File: src/rtl/conv1d_pe_sequencer.sv
// Sequencer that drives one PE group through a stride-1 1-D convolution.
// For each tile it issues buffer reads, marks the first tap for the PE group and writes the finished tile back.
module conv1d_pe_sequencer #(
  parameter int Para_Deg  = 4,
  parameter int TAP_W     = 4,
  parameter int TILE_W    = 6,
  parameter int IN_ADDR_W = 10
) (
  input  logic                 clk,
  input  logic                 reset,
  input  logic                 start,
  input  logic [TAP_W-1:0]     cfg_taps,
  input  logic [TILE_W-1:0]    cfg_tiles,
  input  logic                 cfg_first_pass,
  output logic                 busy,
  output logic                 done,
  output logic                 wb_rd_en,
  output logic [TAP_W-1:0]     wb_rd_addr,
  output logic                 ib_rd_en,
  output logic [IN_ADDR_W-1:0] ib_rd_addr,
  output logic                 ob_rd_en,
  output logic [TILE_W-1:0]    ob_rd_addr,
  output logic                 pe_init,
  output logic                 pe_old_zero,
  output logic                 ob_wr_en,
  output logic [TILE_W-1:0]    ob_wr_addr
);

  localparam logic [1:0] IDLE   = 2'd0;
  localparam logic [1:0] ISSUE  = 2'd1;
  localparam logic [1:0] DRAIN  = 2'd2;
  localparam logic [1:0] FINISH = 2'd3;

  logic [1:0]        state;
  logic [TAP_W-1:0]  taps_q;
  logic [TILE_W-1:0] tiles_q;
  logic              first_pass_q;
  logic [TAP_W-1:0]  k;
  logic [TILE_W-1:0] t;
  logic              done_q;

  // Stage 1: buffer data at PE inputs. Stage 2: accumulator holds the finished tile.
  logic              s1_valid;
  logic [TAP_W-1:0]  s1_tap;
  logic [TILE_W-1:0] s1_tile;
  logic              s2_valid;
  logic [TILE_W-1:0] s2_tile;

  logic              issue;
  logic              last_tap;
  logic              last_tile;
  logic [IN_ADDR_W-1:0] ib_addr_calc;

  assign issue     = (state == ISSUE);
  assign last_tap  = (k == taps_q - TAP_W'(1));
  assign last_tile = (t == tiles_q - TILE_W'(1));
  // Truncation to IN_ADDR_W gives the intended modulo wrap of the input address.
  assign ib_addr_calc = IN_ADDR_W'(t) * IN_ADDR_W'(Para_Deg) + IN_ADDR_W'(k);

  // NOTE: every register here uses non-blocking assignment so all stages see pre-edge values.
  always_ff @(posedge clk or posedge reset) begin
    if (reset) begin
      state        <= IDLE;
      taps_q       <= '0;
      tiles_q      <= '0;
      first_pass_q <= 1'b0;
      k            <= '0;
      t            <= '0;
      done_q       <= 1'b0;
      s1_valid     <= 1'b0;
      s1_tap       <= '0;
      s1_tile      <= '0;
      s2_valid     <= 1'b0;
      s2_tile      <= '0;
    end else begin
      done_q   <= (state == FINISH);
      s1_valid <= issue;
      s1_tap   <= k;
      s1_tile  <= t;
      s2_valid <= s1_valid && (s1_tap == taps_q - TAP_W'(1));
      s2_tile  <= s1_tile;

      case (state)
        IDLE: begin
          // The done cycle is already back in IDLE, so a start there is still refused.
          if (start && !done_q) begin
            taps_q       <= cfg_taps;
            tiles_q      <= cfg_tiles;
            first_pass_q <= cfg_first_pass;
            k            <= '0;
            t            <= '0;
            state        <= (cfg_taps == '0 || cfg_tiles == '0) ? FINISH : ISSUE;
          end
        end
        ISSUE: begin
          if (last_tap) begin
            k <= '0;
            t <= t + TILE_W'(1);
            if (last_tile) state <= DRAIN;
          end else begin
            k <= k + TAP_W'(1);
          end
        end
        DRAIN: begin
          if (s2_valid && !s1_valid) state <= FINISH;
        end
        FINISH:  state <= IDLE;
        default: state <= IDLE;
      endcase
    end
  end

  assign busy        = (state != IDLE);
  assign done        = done_q;
  assign wb_rd_en    = issue;
  assign wb_rd_addr  = issue ? k : '0;
  assign ib_rd_en    = issue;
  assign ib_rd_addr  = issue ? ib_addr_calc : '0;
  assign ob_rd_en    = issue && (k == '0) && !first_pass_q;
  assign ob_rd_addr  = ob_rd_en ? t : '0;
  assign pe_init     = s1_valid && (s1_tap == '0);
  assign pe_old_zero = pe_init && first_pass_q;
  assign ob_wr_en    = s2_valid;
  assign ob_wr_addr  = s2_valid ? s2_tile : '0;

endmodule

File: config.mk
export PLATFORM = asap7
export DESIGN_NAME = conv1d_pe_sequencer
export DESIGN_NICKNAME = d
export VERILOG_FILES = /design/src/rtl/conv1d_pe_sequencer.sv
export SDC_FILE = /design/constraint.sdc
export NUM_CORES = 1
export LEC_CHECK = 0
export ABC_AREA = 1
export BUFFER_PORTS_ARGS = -buffer_cell BUFx2_ASAP7_75t_R
export CAP_MARGIN = 20
export CORE_MARGIN = 3
export CORE_UTILIZATION = 58
export CORNER = TC
export CTS_CLUSTER_DIAMETER = 15
export DETAILED_ROUTE_END_ITERATION = 8
export PLACE_DENSITY = 0.82
export SLEW_MARGIN = 20
export SYNTH_ARGS = -nofsm -noshare
export SYNTH_HDL_FRONTEND = slang
export SYNTH_SLANG_ARGS = --single-unit
export TNS_END_PERCENT = 5
File: constraint.sdc
# times in ps, capacitances in fF
create_clock -name clk -period 310 [get_ports clk]
set_input_delay 15.5 -clock clk [delete_from_list [all_inputs] [get_ports clk]]
set_output_delay 15.5 -clock clk [all_outputs]
set_load 1 [all_outputs]
==> qor.yml, run 1 <==
timing:
  fin_ws_ps: -21.7
  max-slew-margin-rel_pct: 57.5
  clock_skew_ps: 5.91
  max_freq_mhz: 3010
  tightest_slew_ps: 136
  rsz0062_at_grt: "true"
  slew_violations: 0
  setup_viol: 5
  hold_slack_ps: 2.06
  fin_crit_ps: 332
  fin_crit_sh_pct: 107
  report.final.hold_viol_count: 0
setup_path:
  slowest_delay_ps: 73
  path_cells: "INVx2 -> NAND2x2 -> FAx1 -> AND2x2 -> AND3x4 -> OA21x2 -> OA21x2 -> BUFx3"
  reg2reg_setup_slack_ps: 11
  crit_slowest_cell: "DFFASRHQNx1"
  critPathRequiredTime_ps: 295
  critPathMaxFanout: 4
  crit_arrival_ps: 316
  crit_type: "register to primary output"
  path_buf_inv: 2
  critPathTopFamily: "simple AND/OR/NAND/NOR gates"
  endpoint_kind: "primary output"
  cpMostUsedCell: "OA21x2"
  critPathLaunchType: "register"
floorplan:
  dieHeight_microns: 14.3
  fp-row-count: 30
  dieWidth_microns: 14.3
  fp.coreArea_sq_um: 67.4
  io_pins: 48
  start_util_pct: 60.0
  die_area_sq_um: 206
power:
  power_frac_seq_pct: 55.2
  clockPowerShare_pct: 37.5
  peakVddDrop_uv: 1720
  swShare_pct: 31.6
  power_leakage_nw: 48.6
  switchingPower_mw: 0.0684
  power_frac_comb_pct: 7.3
  power_density_nw_per_um2: 4300
  power.internal_mw: 0.148
clock_network:
  tritoncts: "done"
  htreeDepth: 2
  insertion_delay_ps: 57
  cts_made_buffers: 5
  cts.sinks: 42
  clock_path_buffers: 2
  clk_pin_slew_ps: 43
  clock_tree.root_cell: "BUFx2"
finish:
  drive_gt1_share_pct: 38.2
  fin_area_sq_um: 50.4
  fin_cells: 479
  antenna_cells: 0
  fillers: 381
  final_common_cell: "BUFx2"
  mostFrequentLayoutCells: "63 x BUFx2, 42 x DFFASRHQNx1, 42 x TIEHIx1"
  fin_nets: 433
  final_util_pct: 74.8
  synthToLayoutAreaGrowth_pct: 24.6
run:
  drv_cap: 0
detailed_routing:
  m3_length_microns: 391
  vias: 2850
  wl_per_cell_microns: 1.66
  drc: 0
  drt_first_pass_iters: 3
  m2_length_microns: 270
  m4_length_microns: 109
  ant_nets: 0
  via_per_inst: 5.95
  drt_iter0_drc: 91
  routed_wl_microns: 794
place:
  pre_cts_slack_ps: 16.9
  globalplace.congestion: 0.559
  dpl_cell_area_sq_um: 47.2
  dp_cells: 445
  io_buffer_count: 46
  dpl.hpwl_microns: 639
synthesis:
  synth_seq_area_share_pct: 39.4
  ys_seq_elements: 42
  syn_area_sq_um: 40.4
  netlist_instances: 299
  syn-mean-instance-area_sq_um: 0.135
  synth_top_cell_area_share_pct: 39.4
  yosysWarningCount: 1
  netlist_top_cells_area: "DFFASRHQNx1 39%, NAND2x1 7.6%, NOR2x1 7.4%"
  ys_async_sr_fraction_pct: 100
  synthFlopType: "DFFASRHQNx1"
  synth_top_area_cell: "DFFASRHQNx1"
  synth_cell_types: 33
outcome:
  failed_checks: "negative setup slack"
  outcome: "complete, but fails checks"
grt:
  grt_pass1_wl_microns: 1300
  grt_start_max_net_pins: 43
  grt_usage_pct: 4.78
  grt_pass1_vias: 2736
  grt_overflow: 0
worst_hold_path:
  holdCritPathClass: "input pin to register"
[worst paths after layout]
| kind | startpoint | to | cells after the start |
|---|---|---|---|
| worst max-delay path | t[0] | ib_rd_addr[7] | 8 |
| worst min-delay path | cfg_taps[2] | taps_q[2] | 4 |
| worst max register to register | taps_q[2] | k[0] | 8 |
| worst min register to register | s1_tile[1] | s2_tile[1] | 1 |
| max in group asynchronous | reset | done | 4 |
| min in group asynchronous | reset | s1_tap[2] | 4 |
[kinds of logic (layout without fill, tap and decap cells)]
family	after synthesis	count (layout)	synth area share (%)
simple gates	120	120	28.3
buf+inv	60	139	8.98
compound gates	56	56	15.4
flops	42	42	39.4
xor+xnor	18	18	7.21
other cells	2	43	0.216
fa+ha+maj	1	1	0.505
[metal layers]
| metal | vias to the layer above | share of wire [%] | track usage [%] |
|---|---|---|---|
| M6 | 0 | 0 | 0 |
| M4 | 27 | 14 | 2.92 |
| M3 | 154 | 49 | 9.43 |
| M2 | 1547 | 34 | 9.78 |
| M7 | - | 0 | 0 |
| M1 | 1122 | - | - |
| M5 | 0 | 2.8 | 1.13 |
[power groups by stage]
stage	sequential [mW]	clock, mW	combinational [mW]
final	0.120	0.0812	0.0158
after global routing	0.120	0.0870	0.0170
after CTS	0.120	0.0821	0.0155
after detailed placement	0.124	0	0.0114
after global placement	0.124	0	0.0114
after floorplan	0.125	0	0.00740
[cell type report]
class	instances	area [sq um]	share of cell area (%)
clock buffer	5	0.365	0.724
clock inverter	3	0.306	0.608
inverter	40	1.84	3.65
multi-input combinational	195	21.0	41.8
sequential	42	15.9	31.6
tap	60	1.75	3.47
tie	43	1.88	3.73
timing repair buffer	91	7.26	14.4
[through the flow]
| step | setup TNS [ps] | power (mW) |
|---|---|---|
| floorplan | 0 | 0.132 |
| global placement | 0 | 0.136 |
| detailed placement | 0 | 0.136 |
| CTS | -75.2 | 0.217 |
| global route | -170 | 0.224 |
| finish | -38.0 | 0.217 |
[registers in the layout (all words and copies together), names as in the netlist]
| name | cells |
|---|---|
| s1_tile | 6 |
| t | 6 |
| s2_tile | 6 |
| tiles_q | 6 |
| s1_tap | 4 |
| ob_wr_en | 1 |
| s1_valid | 1 |
| taps_q | 4 |
| done | 1 |
| k | 4 |
| state | 2 |
| first_pass_q | 1 |
[tightest hold or removal path: cells and delay by family]
family | cells | cell delay (ps)
simple gates | 1 | 15
compound gates | 1 | 17
buf+inv | 2 | 33
[synth_stat cells (2+ instances only)]
library cell,number
DFFASRHQNx1,42
INVx1,35
NAND2x1,35
NOR2x1,34
OAI21x1,22
BUFx2,16
AND2x2,15
AND3x1,15
OA21x2,14
XOR2x2,14
AOI21x1,10
AO21x1,7
NAND3x1,6
INVx2,5
OR3x1,4
AND5x1,3
BUFx6f,2
OAI22x1,2
OR2x2,2
XNOR2x2,2
XOR2x1,2
[what timing repair did]
action | 4_1_cts | 5_1_grt
pin swaps | 5 | 4
endpoints found under the hold margin | 54 | 0
gates resized for setup | 8 | 8
hold buffers | 20 | 0
setup buffers | 5 | 1
setup endpoints to repair | 12 | 12
No activity file was read; power rests on OpenSTA's default activity.
==> run 2: changes to the inputs <==
CELL_PAD_IN_SITES_DETAIL_PLACEMENT = 0   (was default)
CELL_PAD_IN_SITES_GLOBAL_PLACEMENT = 1   (was default)
CORE_UTILIZATION = 46   (was 58)
PLACE_DENSITY = default   (was 0.82)
PLACE_DENSITY_LB_ADDON = 0.1   (was default)
==> run 2 against run 1 <==
The flow still finishes with violations (negative setup slack). Non-clock buffer count is 4 higher. Clock-buffer cell count stayed put. Largest power group unchanged. Critical endpoint unchanged. Clock power is 2.7% lower. Sequential share of layout area is 0.25 points lower. Routed wire length is 9.2% higher. Final cell count is 2.1% higher. Register-to-register slack better by 2 ps.
==> qor.yml, run 2 (synthesis gave the netlist of run 1 again) <==
detailed_routing:
  routed_wl_microns: 867  # +9.2%
  drc: 0  # unchanged
  ant_nets: 0  # unchanged
  drt_first_pass_iters: 2  # -1
  via_per_inst: 5.77  # -3.1%
  drt_iter0_drc: 40  # -56%
  vias: 2820  # -1.1%
  wl_per_cell_microns: 1.77  # +7.0%
power:
  power_leakage_nw: 49.0  # +0.82%
  peakVddDrop_uv: 1570  # -8.4%
  power_mw: 0.214  # -0.99%
  power_density_nw_per_um2: 4230  # -1.8%
outcome:
  failed_checks: "negative setup slack"
  outcome: "complete, but fails checks"
setup_path:
  critPathRequiredTime_ps: 295  # about the same
  crit_arrival_ps: 305  # -11 ps
  crit_type: "register to primary output"
  critPathMaxFanout: 3  # -1
  critPathLaunchType: "register"
  endpoint_kind: "primary output"
timing:
  report.final.hold_viol_count: 0  # unchanged
  fin_crit_sh_pct: 103  # -3.5 points
  clock_skew_ps: 5.72  # -0.186 ps
  max_freq_mhz: 3120  # +3.4%
  fin_ws_ps: -10.8  # +10.9 ps
  setup_viol: 3  # -2
  tightest_slew_ps: 127  # -8.79 ps
  fin_crit_ps: 321  # -10.9 ps
  hold_slack_ps: 2.71  # +0.651 ps
  fin_setup_tns_ps: -17.0  # +21.0 ps
  rsz0062_at_grt: "true"
  max-slew-margin-rel_pct: 60.2  # +2.7 points
  slew_violations: 0  # unchanged
run:
  drv_cap: 0  # unchanged
place:
  globalplace.congestion: 0.584  # +4.6%
  pre_cts_slack_ps: 16.6  # -0.256 ps
  io_buffer_count: 46  # unchanged
  dpl.hpwl_microns: 701  # +9.7%
  dpl_cell_area_sq_um: 47.9  # +1.4%
  dp_cells: 456  # +2.5%
finish:
  synthToLayoutAreaGrowth_pct: 25.5
  final_util_pct: 61.0  # -14 points
  fin_cells: 489  # +2.1%
  final_common_cell: "BUFx2"
  mostFrequentLayoutCells: "67 x BUFx2, 42 x DFFASRHQNx1, 42 x TIEHIx1"
  fillers: 467  # +23%
  drive_gt1_share_pct: 38.5  # +0.35 points
  fin_nets: 437  # +0.92%
  antenna_cells: 0  # unchanged
  fin_area_sq_um: 50.8  # +0.78%
grt:
  grt_pass1_wl_microns: 1380  # +5.4%
  grt_start_max_net_pins: 43  # unchanged
  grt_overflow: 0  # unchanged
  grt_usage_pct: 4.57  # -0.21 points
  grt_pass1_vias: 2656  # -2.9%
floorplan:
  dieHeight_microns: 15.4  # +7.2%
  fp.coreArea_sq_um: 83.2  # +24%
  fp-row-count: 33  # +10%
  io_pins: 48  # unchanged
  dieWidth_microns: 15.4  # +7.2%
  die_area_sq_um: 236  # +15%
  start_util_pct: 48.6  # -11 points
clock_network:
  cts_made_buffers: 5  # unchanged
  clock_path_buffers: 2  # unchanged
  cts.sinks: 42  # unchanged
  clock_tree.root_cell: "BUFx2"
  tritoncts: "done"
  htreeDepth: 2  # unchanged
  clk_pin_slew_ps: 43  # about the same
  insertion_delay_ps: 57  # about the same
worst_hold_path:
  holdCritPathClass: "input pin to register"
-- run 2: cell types whose count changed in the layout (fill, tap and decap cells not counted) --
| cell | previous run | this run |
|---|---|---|
| INVx1 | 34 | 35 |
| INVx2 | 6 | 5 |
| INVx6 | 1 | 0 |
| BUFx2 | 63 | 67 |
| INVx4 | 1 | 0 |
| INVx3 | 0 | 2 |
-- run 2: final cells by class --
cell class / count / area (sq um) / share of cell area (%)
Multi-Input combinational cell: 195 / 21.0 / 41.5
Sequential cell: 42 / 15.9 / 31.4
Timing Repair Buffer: 95 / 7.55 / 14.9
Tap cell: 66 / 1.92 / 3.79
Tie cell: 43 / 1.88 / 3.71
Inverter: 40 / 1.82 / 3.59
Clock buffer: 5 / 0.365 / 0.718
Clock inverter: 3 / 0.248 / 0.488
-- run 2: power by group --
group	internal (mW)	switching (mW)
Combinational	0.00600	0.00976
Clock	0.0214	0.0577
Sequential	0.120	0
Total	0.147	0.0674
-- run 2: critical path: stages (launching register included) --
cell and delay, ps:
DFFASRHQNx1 73, INVx2 17, NAND2x2 13, FAx1 29, AND2x2 30, AND3x4 27
OA21x2 22, OA21x2 21, BUFx3 17
-- run 2: final timing paths --
| kind | startpoint | to | slack (ps) | depth (start not counted) |
|---|---|---|---|---|
| max in group asynchronous | reset | t[0] | 265 | 4 |
| setup / recovery | k[2] | ib_rd_addr[7] | -11 | 8 |
| setup reg to reg | taps_q[1] | t[0] | 13 | 9 |
| hold / removal | cfg_taps[2] | taps_q[2] | 3 | 4 |
| hold reg to reg | s1_tile[2] | s2_tile[2] | 44 | 1 |
| min in group asynchronous | reset | s1_tap[0] | 10 | 4 |
-- run 2: per-layer routing --
metal  vias up  routed length (microns)  GRT usage (%)
M1        1129                        -              -
M2        1537                      323           9.47
M3         126                      410           8.92
M4          28                      100           2.60
M5           0                       33           1.27
M6           0                        0              0
M7           -                        0              0
-- run 2: repair_timing --
item | CTS | global route
setup buffers | 5 | 0
hold endpoints to repair | 54 | 0
gates resized for setup | 7 | 2
hold buffers | 20 | 0
endpoints found under the setup margin | 12 | 11
pin swaps | 3 | 2
==> run 3: changes to the inputs <==
REMOVE_ABC_BUFFERS = 1   (was default)
==> run 3 against run 2 <==
Largest power group unchanged. Routed wire length shrank 2.7%. Flip-flop and latch count did not move. Final cell count decreased by 1.0%. Clock power is 2% lower. Largest cell class unchanged. Register-to-register slack better by 7 ps. Critical path depth unchanged. Highest routed layer unchanged. Hold slack improved by 5.5 ps. Sequential power is essentially flat. Global-route usage down 0.072 points. Via count shrank 1.9%. Combinational power about the same. Utilization fell by 0.51 points. The flow still finishes with violations (negative setup slack).
==> qor.yml, run 3 (synthesis gave the netlist of run 1 again) <==
outcome:
  outcome: "complete, but fails checks"
  failed_checks: "negative setup slack"
grt:
  grt_pass1_vias: 2601  # -2.1%
  grt_overflow: 0  # unchanged
  grt_start_max_net_pins: 43  # unchanged
  grt_pass1_wl_microns: 1360  # -1.4%
  grt_usage_pct: 4.50  # -0.072 points
floorplan:
  fp.coreArea_sq_um: 83.2  # unchanged
  start_util_pct: 48.6  # unchanged
  die_area_sq_um: 236  # unchanged
  dieHeight_microns: 15.4  # unchanged
  fp-row-count: 33  # unchanged
  io_pins: 48  # unchanged
  dieWidth_microns: 15.4  # unchanged
setup_path:
  critPathRequiredTime_ps: 295  # about the same
  timing.rr.start: "taps_q[1]"
  reg2reg_depth: 10  # +1
  critPathMaxFanout: 4  # +1
  endpoint_kind: "primary output"
  reg2reg_setup_slack_ps: 20  # +7 ps
  critPathLaunchType: "register"
  crit_type: "register to primary output"
  r2r-end: "t[5]"
  crit_arrival_ps: 314  # +9 ps
detailed_routing:
  m4_length_microns: 118  # +18%
  via_per_inst: 5.72  # -0.87%
  m2_length_microns: 335  # +3.7%
  ant_nets: 0  # unchanged
  routed_wl_microns: 844  # -2.7%
  m3_length_microns: 371  # -9.5%
  vias: 2767  # -1.9%
  drt_first_pass_iters: 3  # +1
  drt_iter0_drc: 75  # +88%
  drc: 0  # unchanged
  wl_per_cell_microns: 1.74  # -1.6%
worst_hold_path:
  min_from: "cfg_tiles[3]"
  min_to: "tiles_q[3]"
  holdCritPathClass: "input pin to register"
  hold_depth: 5  # +1
finish:
  final_common_cell: "BUFx2"
  fillers: 478  # +2.4%
  final_util_pct: 60.5  # -0.51 points
  multi_input_area_sq_um: 21.0  # unchanged
  drive_gt1_share_pct: 38.0  # -0.50 points
  fin_area_sq_um: 50.3  # -0.83%
  synthToLayoutAreaGrowth_pct: 24.5
  fin_cells: 484  # -1.0%
  antenna_cells: 0  # unchanged
  ff_latch_area_sq_um: 15.9  # unchanged
  mostFrequentLayoutCells: "65 x BUFx2, 42 x DFFASRHQNx1, 42 x TIEHIx1"
  fin_nets: 432  # -1.1%
timing:
  fin_crit_sh_pct: 106  # +2.8 points
  report.final.hold_viol_count: 0  # unchanged
  setup_viol: 3  # unchanged
  clock_skew_ps: 5.86  # +0.134 ps
  rsz0062_at_grt: "true"
  max_freq_mhz: 3040  # -2.6%
  slew_violations: 0  # unchanged
  tightest_slew_ps: 136  # +8.27 ps
  max-slew-margin-rel_pct: 57.6  # -2.6 points
  fin_ws_ps: -19.4  # -8.66 ps
  fin_crit_ps: 329  # +8.66 ps
clock_network:
  clock_path_buffers: 2  # unchanged
  htreeDepth: 2  # unchanged
  cts_made_buffers: 5  # unchanged
  cts.sinks: 42  # unchanged
  clock_tree.root_cell: "BUFx2"
  insertion_delay_ps: 56  # about the same
  clk_pin_slew_ps: 41  # -2 ps
  tritoncts: "done"
run:
  drv_cap: 0  # unchanged
power:
  power_density_nw_per_um2: 4240  # +0.24%
  power_leakage_nw: 48.1  # -1.9%
  power_mw: 0.213  # -0.59%
  peakVddDrop_uv: 1550  # -1.5%
place:
  dpl_cell_area_sq_um: 47.3  # -1.2%
  dp_cells: 450  # -1.3%
  dpl.hpwl_microns: 677  # -3.5%
  globalplace.congestion: 0.570  # -2.4%
  io_buffer_count: 46  # unchanged
[run 3: cell types whose count changed in the layout (fill, tap and decap cells not counted), sizes merged]
cell	before	now
BUF	100	96
INV	43	42
[run 3: where the power goes]
group / total (mW) / switching (mW) / internal [mW] / leakage, nW
sequential: 0.120 / 0 / 0.120 / 7.84
clock: 0.0775 / 0.0550 / 0.0226 / 0.588
combinational: 0.0160 / 0.00978 / 0.00616 / 39.6
[run 3: worst max path at each step]
| stage | start | endpoint |
|---|---|---|
| floorplan | state[1] | k[2] |
| global placement | t[1] | ib_rd_addr[7] |
| detailed placement | t[1] | ib_rd_addr[7] |
| CTS | k[2] | ib_rd_addr[7] |
| global route | t[0] | ib_rd_addr[7] |
| finish | k[2] | ib_rd_addr[7] |
[run 3: area by class of cell]
cell class,instances,share of cell area [%]
Tap cell,66,3.82
Clock buffer,6,0.869
Inverter,40,3.65
Tie cell,43,3.74
Timing Repair Buffer,90,14.2
Multi-Input combinational cell,195,41.8
Clock inverter,2,0.319
Sequential cell,42,31.6
[run 3: per-layer routing]
metal	global-route usage [%]	share of wire, %	up-vias
M1	-	-	1119
M2	10.4	40	1506
M7	0	0	-
M5	0.926	2.1	0
M6	0	0	0
M3	8.11	44	123
M4	2.53	14	19
[run 3: per-stage QoR]
stage | setup WS [ps] | hold slack (ps) | setup TNS (ps)
after detailed placement | 20.4 | 44.0 | 0
after floorplan | -24.4 | 26.2 | -186
after global routing | -33.1 | 5.45 | -131
after global placement | 23.7 | 43.9 | 0
after CTS | -24.0 | 1.10 | -41.7
final | -19.4 | 8.23 | -27.5
[run 3: timing repair]
item	CTS	global route
endpoints found under the hold margin	44	1
resized for setup	6	9
pin swaps	0	8
setup endpoints to repair	13	11
hold buffers	20	1
setup buffers	3	2
[run 3: critical path, stage by stage, from the launching register on]
cell	delay [ps]
DFFASRHQNx1	73
INVx2	18
NAND2x2	13
FAx1	30
AND2x2	35
AND3x4	28
OA21x2	22
OA21x2	21
BUFx3	17
